--- src/rtl/pwm_capture.sv ---
// pwm_capture: measures high time and period (rise to rise) of an asynchronous PWM input.
// Optional glitch filter on the synchronized input is built when PWM_CAPTURE_GLITCH_FILTER_EN is defined.
module pwm_capture #(
  parameter int COUNTER_WIDTH = 16,
  parameter int FILTER_LENGTH = 3
) (
  input  logic                     clock,
  input  logic                     reset,
  input  logic                     enable,
  input  logic                     pwm_input,
  output logic [COUNTER_WIDTH-1:0] high_count,
  output logic [COUNTER_WIDTH-1:0] period_count,
  output logic                     duty_valid,
  output logic                     timeout
);

  localparam logic [COUNTER_WIDTH-1:0] CNT_MAX  = '1;
  localparam logic [COUNTER_WIDTH-1:0] CNT_ONE  = {{(COUNTER_WIDTH-1){1'b0}}, 1'b1};
  localparam logic [COUNTER_WIDTH-1:0] CNT_ZERO = '0;

  typedef enum logic [1:0] {
    S_IDLE      = 2'd0,
    S_MEAS_HIGH = 2'd1,
    S_MEAS_LOW  = 2'd2
  } state_t;

  if (FILTER_LENGTH < 2) begin : g_filter_length_check
    $error("pwm_capture: FILTER_LENGTH must be at least 2");
  end

  logic                     r_sync1;
  logic                     r_sync2;
  logic                     r_prev_pin;
  logic                     w_pin;
  logic                     w_rise;
  logic                     w_fall;

  state_t                   r_state;
  state_t                   w_state_nxt;

  logic [COUNTER_WIDTH-1:0] r_period_cnt;
  logic [COUNTER_WIDTH-1:0] r_high_cnt;
  logic [COUNTER_WIDTH-1:0] r_high_count;
  logic [COUNTER_WIDTH-1:0] r_period_count;
  logic                     r_duty_valid;
  logic                     r_timeout;

  logic                     w_sat;
  logic                     w_clr;
  logic                     w_start;
  logic                     w_inc_period;
  logic                     w_inc_high;
  logic                     w_latch;
  logic                     w_set_timeout;

  // Two-flop synchronizer for the asynchronous input
  always_ff @(posedge clock or posedge reset) begin
    if (reset) begin
      r_sync1 <= 1'b0;
      r_sync2 <= 1'b0;
    end else begin
      r_sync1 <= pwm_input;
      r_sync2 <= r_sync1;
    end
  end

`ifdef PWM_CAPTURE_GLITCH_FILTER_EN
  localparam int FLT_W = $clog2(FILTER_LENGTH + 1);
  localparam logic [FLT_W-1:0] FLT_LAST = FLT_W'(FILTER_LENGTH - 1);

  logic [FLT_W-1:0] r_flt_cnt;
  logic             r_flt_pin;

  // Level only moves after FILTER_LENGTH consecutive samples disagree with it
  always_ff @(posedge clock or posedge reset) begin
    if (reset) begin
      r_flt_cnt <= '0;
      r_flt_pin <= 1'b0;
    end else if (r_sync2 != r_flt_pin) begin
      if (r_flt_cnt == FLT_LAST) begin
        r_flt_pin <= r_sync2;
        r_flt_cnt <= '0;
      end else begin
        r_flt_cnt <= r_flt_cnt + 1'b1;
      end
    end else begin
      r_flt_cnt <= '0;
    end
  end

  assign w_pin = r_flt_pin;
`else
  assign w_pin = r_sync2;
`endif

  always_ff @(posedge clock or posedge reset) begin
    if (reset) begin
      r_prev_pin <= 1'b0;
    end else begin
      r_prev_pin <= w_pin;
    end
  end

  assign w_rise = w_pin & ~r_prev_pin;
  assign w_fall = ~w_pin & r_prev_pin;
  assign w_sat  = (r_period_cnt == CNT_MAX);

  always_ff @(posedge clock or posedge reset) begin
    if (reset) begin
      r_state <= S_IDLE;
    end else begin
      r_state <= w_state_nxt;
    end
  end

  // Next state: enable low wins, then counter saturation, then edges
  always_comb begin
    w_state_nxt = r_state;
    if (!enable) begin
      w_state_nxt = S_IDLE;
    end else begin
      case (r_state)
        S_IDLE: begin
          if (w_rise) w_state_nxt = S_MEAS_HIGH;
        end
        S_MEAS_HIGH: begin
          if (w_sat)       w_state_nxt = S_IDLE;
          else if (w_fall) w_state_nxt = S_MEAS_LOW;
        end
        S_MEAS_LOW: begin
          if (w_sat)       w_state_nxt = S_IDLE;
          else if (w_rise) w_state_nxt = S_MEAS_HIGH;
        end
        default: w_state_nxt = S_IDLE;
      endcase
    end
  end

  always_comb begin
    w_clr         = 1'b0;
    w_start       = 1'b0;
    w_inc_period  = 1'b0;
    w_inc_high    = 1'b0;
    w_latch       = 1'b0;
    w_set_timeout = 1'b0;
    if (!enable) begin
      w_clr = 1'b0 | 1'b1;
    end else begin
      case (r_state)
        S_IDLE: begin
          w_start = w_rise;
        end
        S_MEAS_HIGH: begin
          if (w_sat) begin
            w_clr         = 1'b1;
            w_set_timeout = 1'b1;
          end else if (w_fall) begin
            w_inc_period = 1'b1;
          end else begin
            w_inc_period = 1'b1;
            w_inc_high   = 1'b1;
          end
        end
        S_MEAS_LOW: begin
          if (w_sat) begin
            w_clr         = 1'b1;
            w_set_timeout = 1'b1;
          end else if (w_rise) begin
            w_latch = 1'b1;
            w_start = 1'b1;
          end else begin
            w_inc_period = 1'b1;
          end
        end
        default: w_clr = 1'b1;
      endcase
    end
  end

  // The completing rise reports the pre-update counts and reloads 1/1 for the new period
  always_ff @(posedge clock or posedge reset) begin
    if (reset) begin
      r_period_cnt   <= CNT_ZERO;
      r_high_cnt     <= CNT_ZERO;
      r_high_count   <= CNT_ZERO;
      r_period_count <= CNT_ZERO;
      r_duty_valid   <= 1'b0;
      r_timeout      <= 1'b0;
    end else begin
      r_duty_valid <= w_latch;
      if (w_clr) begin
        r_period_cnt <= CNT_ZERO;
        r_high_cnt   <= CNT_ZERO;
      end else if (w_start) begin
        r_period_cnt <= CNT_ONE;
        r_high_cnt   <= CNT_ONE;
      end else begin
        if (w_inc_period) r_period_cnt <= r_period_cnt + CNT_ONE;
        if (w_inc_high)   r_high_cnt   <= r_high_cnt + CNT_ONE;
      end
      if (w_latch) begin
        r_high_count   <= r_high_cnt;
        r_period_count <= r_period_cnt;
        r_timeout      <= 1'b0;
      end else if (w_set_timeout) begin
        r_timeout <= 1'b1;
      end
    end
  end

  assign high_count   = r_high_count;
  assign period_count = r_period_count;
  assign duty_valid   = r_duty_valid;
  assign timeout      = r_timeout;

endmodule

--- config.mk ---
export PLATFORM = asap7
export DESIGN_NAME = pwm_capture
export DESIGN_NICKNAME = d
export VERILOG_FILES = /design/src/rtl/pwm_capture.sv
export SDC_FILE = /design/constraint.sdc
export NUM_CORES = 1
export LEC_CHECK = 0
export ABC_CLOCK_PERIOD_IN_PS = 690
export BUFFER_PORTS_ARGS = -buffer_cell BUFx4_ASAP7_75t_R
export CAP_MARGIN = 20
export CORE_MARGIN = 1
export CORE_UTILIZATION = 55
export CORNER = BC
export CTS_BUF_LIST = BUFx8_ASAP7_75t_R
export DETAILED_ROUTE_END_ITERATION = 8
export GPL_TIMING_DRIVEN = 0
export PLACE_DENSITY_LB_ADDON = 0.08
export SLEW_MARGIN = 20
export SYNTH_ARGS = -nofsm -noshare
export SYNTH_HDL_FRONTEND = slang
export SYNTH_SLANG_ARGS = --single-unit
--- constraint.sdc ---
# times in ps, capacitances in fF
create_clock -name clock -period 690 [get_ports clock]
set_clock_uncertainty 20 [all_clocks]
set_input_delay 69 -clock clock [delete_from_list [all_inputs] [get_ports clock]]
set_output_delay 69 -clock clock [all_outputs]
set_load 3 [all_outputs]
Yosys cells after proc, flatten, opt, wreduce, memory -nomap -nowiden
Cells that the tools add are included.
{"block": "word_totals", "register_bits": 71, "in_bits": 4, "output_inout_bits": 34, "word_cells": 59}
{"block": "classes", "add_sub_neg": 2, "eq_ne": 4, "n_mux": 34, "n_bitwise": 4, "reduce_logical": 5}
{"operator": "$mux W16", "count": 6}
{"operator": "$add A16 B1 Y16 const B", "count": 2}
{"operator": "$mux W1", "count": 19}
{"operator": "$eq A16 B16 Y1 const B", "count": 1}
{"operator": "$mux W2", "count": 5}
{"operator": "$pmux W1 S2", "count": 3}
{"operator": "$pmux W2 S3", "count": 1}
{"operator": "$reduce_bool A3 Y1", "count": 2}
{"operator": "$ne A4 B4 Y1 const B", "count": 1}
{"operator": "$and A1 B1 Y1", "count": 2}
{"operator": "$eq A2 B1 Y1 const B", "count": 1}
{"operator": "$eq A2 B2 Y1 const B", "count": 1}
{"operator": "$logic_not A2 Y1", "count": 1}
{"operator": "$not A1 Y1", "count": 2}
{"operator": "$reduce_bool A2 Y1", "count": 1}
{"operator": "$reduce_or A2 Y1", "count": 1}

Logic depth before layout (Yosys ltp)
Gate-level depths: netlist of run 1.
{"block": "logic_depth", "depth_word": 9, "depth_mapped": 9, "depth_no_buf": 6}

Worst setup path after synthesis of run 1
No wires, ideal clock.
{"block": "synth_timing", "path_type": "input -> register", "startpoint": "input port enable", "endpoint": "register r_high_cnt[11]", "setup_ps": 14.8, "arrival_time_ps": 215.8, "t_required_ps": 655.2, "slack_ps": 439.4, "stages": 7, "n_path_buf": 1, "cell_sequence": "INVx1 > OR3x1 > AO221x1 > BUFx3 > OR5x1 > OAI21x1 > AND3x2"}
{"block": "synth_via", "elab_chain_len": 3}
{"element": "from (decl)", "line": "9", "text": "input logic enable,"}
{"element": "$mux W1", "line": "146", "text": "if (!enable) begin"}
{"element": "$mux W16", "line": "194", "text": "end else if (w_start) begin"}
{"element": "$mux W16", "line": "191", "text": "if (w_clr) begin"}
{"element": "to (signal assigned)", "line": "199", "text": "if (w_inc_high) r_high_cnt <= r_high_cnt + CNT_ONE;"}
{"element": "to (decl)", "line": "42", "text": "logic [COUNTER_WIDTH-1:0] r_high_cnt;"}
Several ways; a longest one is shown, not always the timed one.
A chain may end at the register's enable or synchronous reset.

Worst setup path in the final report of run 1
{"block": "layout_timing", "startpoint": "register r_period_cnt[0]", "endpoint": "register r_high_count[0] (netlist: high_count[0])"}
{"block": "layout_via", "elab_chain_len": 4}
{"element": "from (decl)", "line": "41", "text": "logic [COUNTER_WIDTH-1:0] r_period_cnt;"}
{"element": "from (signal assigned)", "line": "198", "text": "if (w_inc_period) r_period_cnt <= r_period_cnt + CNT_ONE;"}
{"element": "$eq A16 B16 Y1", "line": "106", "text": "assign w_sat = (r_period_cnt == CNT_MAX);"}
{"element": "$mux W1", "line": "165", "text": "if (w_sat) begin"}
{"element": "$mux W1", "line": "149", "text": "case (r_state)"}
{"element": "$mux W1", "line": "146"}
{"element": "to (signal assigned)", "line": "202", "text": "r_high_count <= r_high_cnt;"}
{"element": "to (decl)", "line": "43", "text": "logic [COUNTER_WIDTH-1:0] r_high_count;"}
Every way passes these cells.

==> results of run 1 <==
[kinds of logic (layout without fill, tap and decap cells)]
kind of cell	count (synthesis)	after routing	share of synthesized area
XOR/XNOR	15	15	0.04884
buffers and inverters	58	113	0.06961
other	1	71	0.0008774
flip-flops	71	71	0.5399
AND/OR/NAND/NOR	105	105	0.1957
AO/OA/AOI/OAI	64	64	0.1451
[final timing paths]
path | slack (ps) | depth (start not counted) | startpoint | to
worst min register to register | 12 | 1 | r_sync1$_DFF_PP0_ | r_sync2$_DFF_PP0_
min in group asynchronous | 12 | 2 | reset | high_count[2]$_DFFE_PP0P_
worst min-delay path | 12 | 1 | pwm_input | r_sync1$_DFF_PP0_
worst max register to register | 432 | 8 | r_period_cnt[0]$_DFFE_PP0P_ | high_count[0]$_DFFE_PP0P_
worst max-delay path | 432 | 8 | r_period_cnt[0]$_DFFE_PP0P_ | high_count[0]$_DFFE_PP0P_
max in group asynchronous | 594 | 3 | reset | r_period_cnt[1]$_DFFE_PP0P_
[placed cells by master (no fill, tap or decap), types with 2 or more instances in the layout]
cell | netlist | routed
AND2x2 | 14 | 14
AND3x1 | 14 | 14
AND3x2 | 2 | 2
AO211x2 | 3 | 3
AO21x1 | 5 | 5
AO221x1 | 2 | 2
AOI21x1 | 4 | 4
BUFx16f | 0 | 2
BUFx3 | 6 | 6
BUFx4 | 0 | 37
BUFx6f | 6 | 6
BUFx8 | 0 | 11
DFFASRHQNx1 | 71 | 71
INVx1 | 43 | 42
INVx2 | 2 | 5
INVx4 | 0 | 3
NAND2x1 | 39 | 39
NOR2x1 | 3 | 3
OA21x2 | 36 | 36
OAI21x1 | 11 | 11
OR2x2 | 6 | 6
OR3x1 | 7 | 7
OR3x2 | 2 | 2
OR4x1 | 7 | 7
OR4x2 | 4 | 4
OR5x1 | 3 | 3
TIEHIx1 | 1 | 71
XNOR2x2 | 2 | 2
XOR2x1 | 2 | 2
XOR2x2 | 11 | 11
[worst max-delay path, delay by kind of cell, from the launching register on]
| kind | cells | cell delay [ps] |
|---|---|---|
| AND/OR/NAND/NOR | 5 | 100 |
| buffers and inverters | 2 | 44 |
| AO/OA/AOI/OAI | 1 | 17 |
| flip-flops | 1 | 56 |
[layout make-up]
type                    count  area, um2  share of cell area
inverters                  45      2.012             0.03265
multi-input cells         184      19.42              0.3151
plain buffers              13      1.473             0.02389
well taps                  68      1.983             0.03217
tie cells                  71      3.106             0.05039
repair buffers             39      4.418             0.07168
clock inverters             5     0.3791            0.006151
flip-flops and latches     71      26.91              0.4367
clock buffers              11      1.925             0.03123
[power by group through the flow]
stage	clock [uW]	sequential [uW]	combinational (uW)
final	135	159	138
after global routing	141	161	145
after CTS	136	159	140
after detailed placement	0	162	139
after global placement	0	162	137
after floorplan	0	161	86.1
[state kept, by name, summed over array words and instances (netlist names)]
signal / cells
timeout: 1
r_period_cnt: 16
period_count: 16
r_high_cnt: 16
r_sync1: 1
high_count: 16
r_state: 2
r_prev_pin: 1
r_sync2: 1
duty_valid: 1
[through the flow]
stage          area [um2]  setup slack [ps]  utilization  instances  hold slack, ps
2_1_floorplan       52.91             439.4            -        384           10.83
3_3_place_gp        58.67             414.2       0.6763        489           11.65
3_5_place_dp        59.33             412.4       0.6839        491           12.60
4_1_cts             61.63             434.6       0.7104        507           11.63
5_1_grt             61.63             423.6       0.7104        507           10.20
6_report            61.63             432.0       0.7104        507           11.58
[layer usage]
| layer | part of all wire | up-vias | routed length [um] |
|---|---|---|---|
| M1 | - | 1186 | - |
| M2 | 0.38 | 1737 | 297 |
| M3 | 0.51 | 156 | 402 |
| M4 | 0.076 | 36 | 60 |
| M5 | 0.039 | 0 | 31 |
| M6 | 0 | 0 | 0 |
| M7 | 0 | - | 0 |
==> metrics.txt, run 1 <==
Hold WC Path Type in -> reg; Post-Syn Instances 314; Worst setup SP type flop; GRT Util Overall 0.07821; nets@finish 438; outcome finished, final reports clean; worst path cell trace OR4x2 -> NOR2x2 -> NAND2x1 -> AND3x1 -> BUFx3 -> BUFx6f -> NAND2x1 -> OA21x2; Ant. Diodes 0; Iter 0 DRT Violations 60; grt M4 use 0.02540; Net Sw Frac 0.3126; vias per cell 6.144; Chip Width 11.52 um; core area 86.75 um2; Skew-Pair Late Insertion Delay 41 ps; cell taking the most area after synthesis DFFASRHQNx1; row cnt 34; Yosys cell types 34; M2 Use GR 0.1700; critical path data required time 696 ps; largest stage delay on the critical path 56 ps; CTS root buf BUFx8; CP most frequent cell NAND2x1; wire length per cell 1.562 um; drt total wl 792 um; DR vias 3115; drt pass-1 iters 4; Max-Cap Viols 0; Yosys top cell area share 0.5399; Slew Limit Fails 0; crit end category flop; CTS buffer count 9; mapped cell area 49.85 um2; maximum clock insertion buffer count 2; Fin. Hold Viols 0; unrepaired setup endpoints after global routing no; Final Cycle Share 0.3739; Pint 297.4 uW; Fmax 3876 MHz; most instantiated library cell after synthesis DFFASRHQNx1; register share of total power 0.368; combinational share of power 0.320; antenna viol nets, final 0; Worst-Margin Slew 49.74 ps; # clock sinks 71; vias in the first global route 2941; # DRC 0; top cells by count, synth 71 x DFFASRHQNx1, 43 x INVx1, 39 x NAND2x1; Main synth FF type DFFASRHQNx1; Worst-path clk slew 14 ps; Net Sw Power 135.2 uW; CTS H-tree lvls 3; CP max FO 10; remaining global-route overflow 0; postcts setup bufs 0; GR peak layer M2; sequential fraction of the synthesis area 0.5399; first-pass GRT wire length 1.354 mm; Final min period 258.0 ps; Crit Path Class reg -> reg; DP HPWL 574.2 um; maximum vdd drop 0.002063 V; CTS tree done; layout cell share with drive strength beyond 1 0.3531; die height 11.52 um; Synth area leaders DFFASRHQNx1 54%, OA21x2 7.4%, NAND2x1 6.8%; cts hold-fix bufs 0; PD cells 7021 mW/mm2; io pins 38; Sum Neg Setup Slack 0 ps; GPL Wtd Cong 0.5279; largest net degree at the start of global routing 36; # fillers 442; final setup vio count 0; Clk pwr share 0.313; post-CTS sizing 0; synth-to-layout area growth 23.63%; die area 132.7 um2; Critical Path AT 264 ps; async set-reset flop share out of synthesis 1.000; FF+latch count, synth 71; Syn. warnings 1; slew margin rel. 0.8446; Initial Utilization 0.5746; average size of a mapped cell 0.1588 um2; slowest CP cell DFFASRHQNx1; grt M3 use 0.1584; Tot Pwr 432.7 uW; Buffers on Ports 37; Lkg Pwr 0.03000 uW
Note: power is estimated with default switching activity, not from simulation.
==> inputs of run 2 (changes only) <==
Settings changed: ABC_AREA from default to 1, ABC_CLOCK_PERIOD_IN_PS 690 to 260.
Clock period 690 ps to 260 ps, I/O delays scaled along.
==> run 2 against run 1 <==
Maximum frequency rose by 3.4%. Wire length rose by 14%. Power rose by 45%. Synthesized cell count rose by 22%. Clock-buffer cell count fell by 2. Die area rose by 7.4%. Via count rose by 10%. Area after synthesis rose by 8.9%. Clock power rose by 130%. Critical endpoint is now r_high_cnt[2]$_DFFE_PP0P_. Register-to-register slack got worse by 420 ps.
==> metrics.txt, run 2 <==
CTS root buf BUFx8; wire length per cell 1.522 um; Sum Neg Setup Slack 0 ps; remaining global-route overflow 0; Fin. Hold Viols 0; CP max FO 10; vias in the first global route 3242; # DRC 0; PD cells 9316 mW/mm2; Worst setup SP type flop; Clk pwr share 0.504; Crit path max-delay family simple AND/OR/NAND/NOR gates; register share of total power 0.382; most instantiated library cell after synthesis NOR2x1; Synth area leaders DFFASRHQNx1 50%, NOR2x1 12%, NAND2x1 6.3%; Yosys cell types 27; async set-reset flop share out of synthesis 1.000; grt M3 use 0.1691; combinational share of power 0.114; DR vias 3436; drt pass-1 iters 3; commonest non-fill, non-tap cell in the layout NOR2x1; GRT Util Overall 0.08450; io pins 38; sequential fraction of the synthesis area 0.4956; DP Worst Slack -2.645 ps; M4 WL 74 um; CTS tree done; row cnt 36; Skew-Pair Late Insertion Delay 40 ps; Ant. Diodes 0; DP HPWL 650.6 um; crit end category flop; Buffers on Ports 37; Syn. warnings 1; first-pass GRT wire length 1.510 mm; Pint 424.0 uW; nets@finish 521; Net Sw Power 201.8 uW; layout cell share with drive strength beyond 1 0.2299; M2 Use GR 0.1935; Hold Slack 5.509 ps; average size of a mapped cell 0.1422 um2; grt M4 use 0.03106; Slew Limit Fails 0; Tot Pwr 625.9 uW; Critical path buffers and inverters 0; Final min period 249.6 ps; cell taking the most area after synthesis DFFASRHQNx1; CTS buffer count 9; outcome finished, final reports clean; die height 11.94 um; maximum clock insertion buffer count 2; Crit Path Class reg -> reg; Final Cycle Share 0.9599; maximum vdd drop 0.003405 V; die area 142.5 um2; Initial Utilization 0.5654; Max-Cap Viols 0; Worst-path clk slew 12 ps; M2 Wirelength 357 um; most frequent cells in the layout 76 x NOR2x1, 71 x DFFASRHQNx1, 71 x TIEHIx1; top cells by count, synth 77 x NOR2x1, 71 x DFFASRHQNx1, 65 x INVx1; non-filler cells, final 594; Post-Syn Instances 382; cell count after placement 563; GR peak layer M2; unrepaired setup endpoints after global routing no; fin worst setup slack 10.42 ps; slew margin rel. 0.7023; final setup vio count 0; mapped cell area 54.31 um2; worst path cell trace NOR2x1 -> NAND2x1 -> NOR2x1 -> AOI21x1 -> NAND2x1 -> AND2x2 -> NOR3x1; slowest CP cell DFFASRHQNx1; Main synth FF type DFFASRHQNx1; Net Sw Frac 0.3225; Chip Width 11.94 um; synth-to-layout area growth 23.71%; Iter 0 DRT Violations 88; Hold WC Path Type in -> reg; Yosys top cell area share 0.4956; critical path data required time 266 ps; Critical Path AT 255 ps; largest stage delay on the critical path 54 ps; length of routed M3 wiring 446 um; antenna viol nets, final 0; FF+latch count, synth 71; core area 96.05 um2; Worst-Margin Slew 95.25 ps; GPL Wtd Cong 0.5197; largest net degree at the start of global routing 29; Lkg Pwr 0.03260 uW; # clock sinks 71; Fmax 4007 MHz; drt total wl 904 um; CTS H-tree lvls 3; vias per cell 5.785
==> run 2: changes by cell type after synthesis, moves of 7 or more <==
cell,change
AO21x1,+27
NOR3x1,+14
NOR2x1,+74
XOR2x2,-9
INVx1,+22
OR3x1,-7
OA21x2,-24
NAND3x1,+7
==> run 2: cells by family (layout without fill, tap and decap cells) <==
family	Yosys count	after routing	share of synthesized area
compound gates	58	58	0.1042
simple gates	170	170	0.3133
flops	71	71	0.4956
buf+inv	79	149	0.07732
other cells	1	71	0.0008054
xor+xnor	3	3	0.008859
==> run 2: repair_timing <==
action	in CTS	in global routing
setup buffers	0	9
hold buffers	6	0
endpoints found under the setup margin	20	28
pin swaps	0	2
resized for setup	1	1
endpoints found under the hold margin	21	0
==> run 2: stage by stage <==
stage,util,instance area [um2]
after floorplan,-,57.37
after global placement,0.6585,63.25
after detailed placement,0.6653,63.90
after CTS,0.6910,66.37
after global routing,0.6995,67.18
final,0.6995,67.18
==> run 2: path summary, 6_finish.rpt <==
kind                                              start  cells past startpoint  slack, ps                     endpoint
max in group asynchronous                         reset                      6        134  r_period_cnt[4]$_DFFE_PP0P_
setup reg to reg           r_period_cnt[13]$_DFFE_PP0P_                      7         10    r_high_cnt[2]$_DFFE_PP0P_
hold / removal                                pwm_input                      4          6            r_sync1$_DFF_PP0_
hold reg to reg                       r_sync1$_DFF_PP0_                      1         12            r_sync2$_DFF_PP0_
setup / recovery           r_period_cnt[13]$_DFFE_PP0P_                      7         10    r_high_cnt[2]$_DFFE_PP0P_
min in group asynchronous                         reset                      4          8    high_count[1]$_DFFE_PP0P_
==> run 2: layout make-up <==
class	count	area, um2
Multi-Input combinational cell	231	23.21
Buffer	11	1.166
Fill cell	537	28.87
Clock buffer	9	1.575
Tap cell	72	2.100
Clock inverter	7	0.3937
Sequential cell	71	26.91
Inverter	68	3.076
Tie cell	71	3.106
Timing Repair Buffer	54	5.642
==> run 2: power by group through the flow <==
stage | Clock, uW | Sequential, uW | Combinational [uW]
2_1_floorplan | 0 | 244 | 54.5
3_3_place_gp | 0 | 245 | 63.7
3_5_place_dp | 0 | 245 | 68.6
4_1_cts | 318 | 239 | 70.8
5_1_grt | 331 | 239 | 75.4
6_report | 315 | 239 | 71.5
==> run 2: layer usage <==
metal  share of wire  vias to the layer above
M2              0.39                     1886
M6                 0                        0
M3              0.49                      161
M4             0.082                       28
M7                 0                        -
M1                 -                     1361
M5             0.028                        0
==> run 2: tightest hold or removal path, delay by kind of cell <==
| family | cells | cell delay [ps] |
|---|---|---|
| buffers and inverters | 4 | 52 |
==> inputs of run 3 (changes only) <==
Settings changed: SETUP_SLACK_MARGIN from default to 40.0.
==> run 3 against run 2 <==
Final area is 8.1% higher. Clock power is 5% higher. Setup slack better by 23 ps. Sequential power hardly changed. Core utilization is 5.7 points higher. Wire length is 6.6% higher. Largest cell class unchanged.
==> metrics.txt, run 3 (synthesis gave the netlist of run 2 again) <==
Slew Limit Fails 0; slew margin rel. 0.7551; critical path launch point r_period_cnt[0]$_DFFE_PP0P_; commonest non-fill, non-tap cell in the layout NOR2x1; placed inst area 64.50 um2; crit end category flop; die area 142.5 um2; Hold Slack 4.202 ps; layout cell share with drive strength beyond 1 0.3178; vias per cell 5.795; die height 11.94 um; CTS buffer count 9; Initial Utilization 0.5654; Crit path max-delay family simple AND/OR/NAND/NOR gates; most frequent cells in the layout 73 x NOR2x1, 71 x DFFASRHQNx1, 71 x TIEHIx1; Buffers on Ports 37; Skew-Pair Late Insertion Delay 40 ps; drt pass-1 iters 4; FF-to-FF Start r_period_cnt[0]$_DFFE_PP0P_; Critical path buffers and inverters 3; length of routed M3 wiring 471 um; unrepaired setup endpoints after global routing yes; CP most frequent cell NOR2x2; Critical Path AT 234 ps; DP HPWL 627 um; Final min period 226.9 ps; critical path data required time 267 ps; CP max FO 6; core area 96.05 um2; vias in the first global route 3482; maximum vdd drop 0.004393 V; Crit Path Class reg -> reg; Ant. Diodes 0; non-filler cells, final 629; outcome finished, final reports clean; Hold WC Path Type in -> reg; GRT Util Overall 0.08947; Chip Width 11.94 um; Iter 0 DRT Violations 96; M2 Wirelength 366 um; CTS tree done; row cnt 36; worst path cell trace BUFx6f -> NOR2x2 -> NAND2x2 -> NOR2x2 -> NAND2x2 -> OAI21x1 -> INVx2 -> NOR2x2 -> BUFx6f -> AND3x1; drt total wl 964 um; # DRC 0; PD cells 9076 mW/mm2; nets@finish 556; first-pass GRT wire length 1.606 mm; GPL Wtd Cong 0.5242; Fin. Hold Viols 0; cell count after placement 563; Worst setup SP type flop; largest net degree at the start of global routing 28; maximum clock insertion buffer count 2; wire length per cell 1.533 um; Lkg Pwr 0.04043 uW; Worst-path clk slew 11 ps; antenna viol nets, final 0; DR vias 3645; Worst-Margin Slew 78.38 ps; M4 WL 99 um; remaining global-route overflow 0; CTS root buf BUFx8; io pins 38; Final Cycle Share 0.8727; final setup vio count 0; slowest CP cell DFFASRHQNx1; hold wc startpoint enable; Design Area, Final 72.65 um2; CTS H-tree lvls 3; Tot Pwr 659.4 uW; Fmax 4407 MHz; Max-Cap Viols 0; Sum Neg Setup Slack 0 ps; # clock sinks 71; synth-to-layout area growth 33.77%; largest stage delay on the critical path 42 ps
-- run 3: changes by cell type in the layout (fill, tap and decap cells not counted), sizes merged --
cell	change
INV	-1
BUF	+36
-- run 3: repair_timing --
action / 4_1_cts / 5_1_grt
gates cloned: 2 / 0
hold buffers: 5 / 0
pin swaps: 16 / 10
setup endpoints to repair: 68 / 65
gates resized for setup: 19 / 6
setup buffers: 41 / 2
endpoints found under the hold margin: 19 / 0
-- run 3: layout make-up --
| class | count | area, um2 |
|---|---|---|
| Clock buffer | 10 | 1.750 |
| Inverter | 68 | 3.106 |
| Tie cell | 71 | 3.106 |
| Sequential cell | 71 | 26.91 |
| Clock inverter | 6 | 0.3353 |
| Timing Repair Buffer | 89 | 9.273 |
| Multi-Input combinational cell | 231 | 24.52 |
| Buffer | 11 | 1.545 |
| Tap cell | 72 | 2.100 |
| Fill cell | 484 | 23.40 |
-- run 3: path summary, 6_finish.rpt --
| check | endpoint | slack (ps) | cells past startpoint |
|---|---|---|---|
| max | r_high_cnt[9]$_DFFE_PP0P_ | 33 | 10 |
| min | timeout$_DFFE_PP0P_ | 4 | 3 |
| max in group asynchronous | r_period_cnt[4]$_DFFE_PP0P_ | 149 | 5 |
| max reg2reg | r_high_cnt[9]$_DFFE_PP0P_ | 33 | 10 |
| min reg2reg | r_sync2$_DFF_PP0_ | 14 | 1 |
| min in group asynchronous | high_count[1]$_DFFE_PP0P_ | 10 | 4 |
-- run 3: routing by layer --
| metal | vias up | share of wire | global-route usage |
|---|---|---|---|
| M1 | 1429 | - | - |
| M2 | 2002 | 0.38 | 0.2105 |
| M4 | 27 | 0.10 | 0.02905 |
| M6 | 0 | 0 | 0 |
| M5 | 0 | 0.027 | 0.02561 |
| M3 | 187 | 0.49 | 0.1761 |
| M7 | - | 0 | 0 |
-- run 3: through the flow --
step                        util  worst slack (ps)
after global routing      0.7564             27.58
after global placement    0.6647             3.690
final                     0.7564             33.10
after CTS                 0.7509             36.17
after detailed placement  0.6715             2.555
after floorplan                -             22.58
-- run 3: power breakdown --
part	internal, uW	switching (uW)	total (uW)
logic	36.2	53.5	89.7
registers	235	3.69	239
clock network	180	151	331
total	452	208	659
-- run 3: tightest hold or removal path, delay by kind of cell --
family                 cells  cell delay, ps
AO/OA/AOI/OAI              2              31
buffers and inverters      1              18
